`src/rtl/pcie2_x1_evt_pkg.sv`:
```
// rtl/pcie2_x1_evt_pkg.sv - shared defaults and helpers for the event statistics stage
//
// Holds the default event/counter widths and a clog2 helper (minimum result 1)
// used to size the read-select field from the event width.
package pcie2_x1_evt_pkg;

  localparam int EVT_WIDTH_DEF = 4;
  localparam int EVT_CNT_W_DEF = 8;

  // Smallest w >= 1 with 2**w >= n; a 1-bit select is kept even for n <= 2.
  function automatic int evt_clog2(input int n);
    int w;
    w = 1;
    while ((1 << w) < n) w++;
    return w;
  endfunction

endpackage

```
`src/rtl/pcie2_x1_evt_ctr.sv`:
```
// rtl/pcie2_x1_evt_ctr.sv - one saturating event counter with clear-plus-increment
//
// Ports:
//   s_clk - slow-domain clock
//   rst   - synchronous active-high reset
//   clr   - clear this counter this cycle
//   inc   - rising edge seen this cycle
//   cnt   - current count (saturates at all-ones, never wraps)
//   sat   - count is all-ones
module pcie2_x1_evt_ctr
  import pcie2_x1_evt_pkg::*;
#(
  parameter int CNT_W = EVT_CNT_W_DEF
) (
  input  logic             s_clk,
  input  logic             rst,
  input  logic             clr,
  input  logic             inc,
  output logic [CNT_W-1:0] cnt,
  output logic             sat
);

  localparam logic [CNT_W-1:0] CNT_ONE = {{(CNT_W-1){1'b0}}, 1'b1};

  assign sat = &cnt;

  always_ff @(posedge s_clk) begin
    if (rst) begin
      cnt <= '0;
    end else if (clr) begin
      // An event landing in the clear cycle becomes the first count.
      cnt <= inc ? CNT_ONE : '0;
    end else if (inc && !sat) begin
      cnt <= cnt + CNT_ONE;
    end
  end

endmodule

```
`src/rtl/pcie2_x1_evt_stat.sv`:
```
// rtl/pcie2_x1_evt_stat.sv - rising-edge event counters with read/clear port and saturation irq
//
// Ports:
//   s_clk     - slow-domain clock
//   rst       - synchronous active-high reset
//   evt_in    - synchronized event levels, one per bit
//   rd_req    - single-cycle read strobe; rd_sel/rd_clr sampled with it
//   rd_sel    - counter index (out-of-range reads return zero)
//   rd_clr    - clear the selected counter after reading it
//   rd_ack    - read response valid, one cycle after rd_req
//   rd_data   - counter value as it was in the request cycle
//   rd_sat    - selected counter was saturated in the request cycle
//   evt_pulse - registered one-cycle rising-edge pulses
//   irq       - registered OR of all saturation flags
module pcie2_x1_evt_stat
  import pcie2_x1_evt_pkg::*;
#(
  parameter int WIDTH = EVT_WIDTH_DEF,
  parameter int CNT_W = EVT_CNT_W_DEF,
  parameter int SEL_W = evt_clog2(WIDTH)
) (
  input  logic             s_clk,
  input  logic             rst,
  input  logic [WIDTH-1:0] evt_in,
  input  logic             rd_req,
  input  logic [SEL_W-1:0] rd_sel,
  input  logic             rd_clr,
  output logic             rd_ack,
  output logic [CNT_W-1:0] rd_data,
  output logic             rd_sat,
  output logic [WIDTH-1:0] evt_pulse,
  output logic             irq
);

  logic [WIDTH-1:0] prev;
  logic [WIDTH-1:0] rise;
  logic [WIDTH-1:0] clr_hit;
  logic [WIDTH-1:0] sat_vec;
  logic [CNT_W-1:0] cnt_arr [WIDTH];
  logic [CNT_W-1:0] sel_data;
  logic             sel_sat;

  assign rise = evt_in & ~prev;

  for (genvar i = 0; i < WIDTH; i++) begin : g_ctr
    assign clr_hit[i] = rd_req & rd_clr & (rd_sel == SEL_W'(i));

    pcie2_x1_evt_ctr #(
      .CNT_W (CNT_W)
    ) u_ctr (
      .s_clk (s_clk),
      .rst   (rst),
      .clr   (clr_hit[i]),
      .inc   (rise[i]),
      .cnt   (cnt_arr[i]),
      .sat   (sat_vec[i])
    );
  end

  // Select mux over the pre-update counter values; indices past WIDTH match
  // nothing and fall through to zero.
  always_comb begin
    sel_data = '0;
    sel_sat  = 1'b0;
    for (int i = 0; i < WIDTH; i++) begin
      if (rd_sel == SEL_W'(i)) begin
        sel_data = cnt_arr[i];
        sel_sat  = sat_vec[i];
      end
    end
  end

  always_ff @(posedge s_clk) begin
    if (rst) begin
      prev      <= '0;
      evt_pulse <= '0;
      rd_ack    <= 1'b0;
      rd_data   <= '0;
      rd_sat    <= 1'b0;
      irq       <= 1'b0;
    end else begin
      prev      <= evt_in;
      evt_pulse <= rise;
      rd_ack    <= rd_req;
      irq       <= |sat_vec;
      // Response data holds between reads.
      if (rd_req) begin
        rd_data <= sel_data;
        rd_sat  <= sel_sat;
      end
    end
  end

endmodule

```
`config.mk`:
```
export PLATFORM = ihp-sg13g2
export DESIGN_NAME = pcie2_x1_evt_stat
export DESIGN_NICKNAME = d
export VERILOG_FILES = /design/src/rtl/pcie2_x1_evt_pkg.sv /design/src/rtl/pcie2_x1_evt_ctr.sv /design/src/rtl/pcie2_x1_evt_stat.sv
export SDC_FILE = /design/constraint.sdc
export NUM_CORES = 1
export LEC_CHECK = 0
export ABC_AREA = 1
export BUFFER_PORTS_ARGS = -buffer_cell sg13g2_buf_2
export CAP_MARGIN = 0
export CORE_MARGIN = 24
export CORE_UTILIZATION = 59
export CTS_CLUSTER_DIAMETER = 80
export DETAILED_ROUTE_END_ITERATION = 7
export PLACE_DENSITY = 0.82
export SYNTH_ARGS = -nofsm -noshare
export SYNTH_HDL_FRONTEND = slang
export SYNTH_SLANG_ARGS = --single-unit
```
`constraint.sdc`:
```
create_clock -name s_clk -period 1.64 [get_ports s_clk]
set_clock_uncertainty 0.2 [all_clocks]
set_input_delay 0.328 -clock s_clk [delete_from_list [all_inputs] [get_ports s_clk]]
set_output_delay 0.328 -clock s_clk [all_outputs]
set_load 0.02 [all_outputs]
```
# --- Word level (Yosys, flattened, before mapping) ---
# Index checks and enable logic that the tools add are counted.
op_classes:
  n_addsub: 4
  n_eq_ne: 3
  muxes: 20
  bitwise: 7
  reduce_logical: 18
op_table:
  columns: ["op", "count"]
  rows:
  - ["two-way mux 8 bit", 12]
  - ["adder 8 x 1 -> 8 bit, second input constant", 4]
  - ["AND reduction 8 bit", 4]
  - ["two-way mux 1 bit", 8]
  - ["nonzero test 2 bit", 4]
  - ["bitwise AND 1 bit", 5]
  - ["bitwise AND 4 bit", 1]
  - ["equality test 2 bit, second input constant", 2]
  - ["logical AND 1 bit", 4]
  - ["logical NOT 1 bit", 4]
  - ["inverter 4 bit", 1]
  - ["OR reduction 4 bit", 1]
  - ["equality test 2 x 1 -> 1 bit, second input constant", 1]
  - ["logical NOT 2 bit", 1]
word_totals:
  regBits: 51
  output_inout_bits: 15

# --- Longest topological paths before layout ---
logic_depth:
  ltp_word: 5
  ltp_mapped: 8
  mapped_depth_nobuf: 8

# --- Cells and area by module ---
# A second synthesis with hierarchy kept.
hier_totals:
  cells_unflattened: 376
  hier_area_um2: 5165.6
by_module_without_submodules:
  columns: ["module", "instances", "cells_each", "area_each_um2"]
  rows:
  - ["pcie2_x1_evt_ctr", 4, 57, 783.8]
  - ["pcie2_x1_evt_stat", 1, 148, 2030.3]

# --- Least setup slack after synthesis ---
# OpenSTA, ideal clock, no wires.
synth_timing:
  kind: "register -> register"
  startpoint: "register g_ctr[2].u_ctr.cnt[1]"
  endpoint: "register g_ctr[2].u_ctr.cnt[5]"
  arrival_time_ns: 0.985
  path_slack_ns: 0.332
  stages_incl_launch_ff: 8
  cell_sequence: "dfrbpq_1 nand3_1 nor3_2 nand4_1 nand2_2 nand2_2 nand2_1 a21oi_2"
synth_via:
  elab_chain_len: 4
  word_cells_on_any_way: 7
synth_rtl:
  columns: ["item", "line", "text"]
  rows:
  - ["from (decl)", "pcie2_x1_evt_ctr.sv:19", "output logic [CNT_W-1:0] cnt,"]
  - ["from (signal assigned)", "pcie2_x1_evt_ctr.sv:32", "cnt <= inc ? CNT_ONE : '0;"]
  - ["from (signal assigned)", "pcie2_x1_evt_ctr.sv:34", "cnt <= cnt + CNT_ONE;"]
  - ["parallel branches: the longest is 4 deep, another holds adder 8 x 1 -> 8 bit", null, null]
# Parallel ways; which one is timed is not known. The select of a mux whose other input is x is not followed.
# A chain may end at the register's enable or synchronous reset.

# --- Final worst setup path ---
layout_timing:
  startpoint: "register g_ctr[1].u_ctr.cnt[0]"
  endpoint: "register g_ctr[1].u_ctr.cnt[3]"
layout_via:
  elab_chain_len: 4
  word_cells_on_any_way: 7
layout_rtl:
  columns: ["item", "line"]
  rows:
  - ["from (decl)", "pcie2_x1_evt_ctr.sv:19"]
  - ["from (signal assigned)", "pcie2_x1_evt_ctr.sv:32"]
  - ["from (signal assigned)", "pcie2_x1_evt_ctr.sv:34"]
  - ["parallel branches: the longest is 4 deep, another holds adder 8 x 1 -> 8 bit", null]
# Parallel ways; which one is timed is not known. The select of a mux whose other input is x is not followed.

==> results.md <==
* Status: complete, no violations
* WHS Endpoint: evt_pulse[1]
* Die Y at 139 um
* First-pass DRT Iterations at 4
* Clk pin slew, worst setup/hold paths at 0.05 ns
* Final slew viol count at 0
* Critical Path AT at around 1.4 ns
* Ranking of synthesized cells by area: dfrbpq_1 51%, nor2_1 8.2%, a21oi_1 6.9%
* Most frequent cell on the critical path: nand2_2
* Fillers at 390
* Overall Power at 2370 uW
* Core region area at about 0.0079 mm^2
* Final HPWL DP at 7120 um
* TritonCTS Buffers at 9
* Hold path depth at 1
* Xor/xnor share of the synthesized area at 0.598%
* FF-to-FF path depth at 7
* Metal4 WL at between 400 and 500 um
* RSZ-0062 raised after global routing: no
* Metal2 wire length at 4500 um
* Worst r2r dst: g_ctr[1].u_ctr.cnt[3]
* Max cap viols at 0
* FF+latch count, synth at 51
* Largest family of logic cells by synthesized area: simple AND/OR/NAND/NOR gates
* Starting density of the core at 61.6%
* Post-DR vias/cell at 5.50
* IO Pins at 25
* Metal3 wire length at 3730 um
* Total congestion overflow at 0
* Slew headroom at roughly 88%
* Total number of vias at 2431
* Post-DR wirelength/cell at 19.7 um
* Syn Std Cell Area at 0.00486 mm^2
* Fin nets at 449
* Drt initial violations at 277
* Final Hold Vio Count at 0
* Area leader, netlist: dfrbpq_1
* FP Rows at 23
* Compound-Gate Fraction of Synth Area at 13.9%
* Buffer and inverter count on the worst path at 0
* Worst setup path category: flop to flop
* Crit end category: flop
* First-pass GRT wire length at 14300 um
* Cts hold-fix bufs at 0
* Worst-Skew Late Latency at 0.23 ns
* Crit-path max FO at 7
* Initial antenna violation count at 0
* Period utilisation layout at 89.2%
* Uppermost layer routed: Metal4
* Synth warnings at 1
* Largest net degree at the start of global routing at 9
* Setup violators final at 0
* RR Startpoint: g_ctr[1].u_ctr.cnt[0]
* Post-route ant nets at 0
* Root Buffer: buf_4
* Hold Path Class: flop to flop
* Pwr per Cell Area at ~420 mW/mm^2
* Max-fanout violation count at 0
* Area grow syn2layout at 16.4%
* Max frequency at 683 MHz
* WL final at about 8700 um
* Peak supply drop at just under 6000 uV
* Die X at 139 um
* Required time of the critical path at 1.55 ns
* Slowest CP cell: dfrbpq_1
* Gp weighted congestion at 0.496
* Post-synthesis instance total at 347
* Leak pwr at around 0.16 uW
* Min Tclk post-route at 1.46 ns
* Global Route Usage Sum at about 6.5%
* CP delay by family, top: simple AND/OR/NAND/NOR gates
* Sink Count at 51
* Average cell area after synthesis at 14.0 um^2
* Post-Place Worst Slack at 0.189 ns
* CTS tree: built
* Htree depth at 3
* Multi-input gate area at 0.00199 mm^2
* Multiplexer share of the synthesized area at 0%
* Register area share after synthesis at approximately 50%
* Synth cell types at 20
* Worst Slack Setup Final at around 0.18 ns
* Drc violations at 0
* Worst reg-to-reg setup slack at 0.18 ns
* Crit path launch type: flop
* Hold path startpoint: prev[1]
* IO buf count at 24
* Yosys top cell area share at 51.4%
* Simple-gate share of the synthesized area at 26.5%
* Number of global-route vias before repair at 2376
* Reg area at approximately 0.0025 mm^2
* Critical Path Max Stage Delay at approximately 0.25 ns
* Setup TNS Final at 0 ns
* Tap Count at 0
* Critical path cell sequence: nand3_1 > nor3_1 > nand4_1 > nand2_2 > nand2_2 > nand2_1 > a21oi_1
* Worst slew pin tran at 0.308 ns
* Fraction of layout cells with a size suffix above 1 at 10.6%
* Full die area at 0.0192 mm^2
* Clock tree buffer depth at 2
* N_diodes at 0
==> flip-flops by register name, indices dropped and copies added, names as in the netlist <==
name,flops
rd_data,8
rd_sat,1
irq,1
rd_ack,1
evt_pulse,4
g_ctr.u_ctr.cnt,32
prev,4
==> synthesized netlist by cell type <==
library cell,count
a21oi_2,1
nand2b_1,1
nor2_1,55
a221oi_1,1
nand4_1,9
dfrbpq_1,51
nor4_1,6
and2_1,1
nand2_1,45
buf_1,4
nor2b_1,6
xor2_1,2
nand2_2,8
inv_1,61
o21ai_1,34
tiehi,1
nor3_2,3
nor3_1,7
a21oi_1,37
nand3_1,14
==> worst max path at each step <==
| stage | from | end | slack, ns | depth (start not counted) |
|---|---|---|---|---|
| floorplan | g_ctr[2].u_ctr.cnt[1] | g_ctr[2].u_ctr.cnt[5] | 0.33 | 7 |
| global placement | g_ctr[1].u_ctr.cnt[0] | rd_sat | 0.24 | 8 |
| detailed placement | rd_req | g_ctr[1].u_ctr.cnt[3] | 0.19 | 6 |
| CTS | g_ctr[1].u_ctr.cnt[0] | rd_sat | 0.19 | 8 |
| global route | g_ctr[1].u_ctr.cnt[0] | rd_sat | 0.03 | 8 |
| finish | g_ctr[1].u_ctr.cnt[0] | g_ctr[1].u_ctr.cnt[3] | 0.18 | 7 |
==> cell type report <==
type	count	share of cell area, %
clock inverters	5	0.482
clock buffers	9	2.31
tie cells	51	6.55
flip-flops and latches	51	44.2
repair buffers	35	5.30
inverters	61	5.87
multi-input cells	230	35.3
==> power by group <==
group	switching (uW)	internal [uW]
clock	265	211
sequential	19.2	1720
combinational	107	50.4
total	392	1980
==> cell usage in the layout, fill, tap and decap left out, drive strengths merged <==
cell type / instances
nor2: 55
a221oi: 1
and2: 1
nor3: 10
nand3: 14
inv: 66
o21ai: 34
a21oi: 38
buf: 44
xor2: 2
dfrbpq: 51
nand2: 53
nor2b: 6
tiehi: 51
nand2b: 1
nand4: 9
nor4: 6
==> per-stage QoR <==
| stage | cell area [um^2] | util [%] | instances | hold WS, ns |
|---|---|---|---|---|
| 2_1_floorplan | 5220 | - | 397 | 0.0359 |
| 3_3_place_gp | 5490 | 69.6 | 428 | 0.0462 |
| 3_5_place_dp | 5490 | 69.6 | 428 | 0.0492 |
| 4_1_cts | 5650 | 71.6 | 442 | 0.0552 |
| 5_1_grt | 5650 | 71.7 | 442 | 0.0551 |
| 6_report | 5650 | 71.7 | 442 | 0.0614 |
==> worst reg2reg max path, stage by stage, from the launching register on <==
cell      delay [ns]
dfrbpq_1        0.25
nand3_1         0.18
nor3_1          0.17
nand4_1         0.17
nand2_2         0.13
nand2_2         0.13
nand2_1         0.06
a21oi_1         0.06
==> layer usage <==
layer   global-route usage, %  vias up
Metal5                      0        -
Metal4                      0        0
Metal3                   9.43       74
Metal2                   17.5     1057
Metal1                      -     1300
==> cell families after synthesis <==
group	after synthesis
and+or+nand+nor	155
AOI/OAI and AO/OA	73
buffers and inverters	65
DFF	51
xor gates and xnor gates	2
other	1
==> what timing repair did <==
action,CTS,global route
setup buffers,0,0
resized for setup,0,1
endpoints found under the hold margin,0,0
endpoints found under the setup margin,0,1
(Power assumes the default switching activity.)
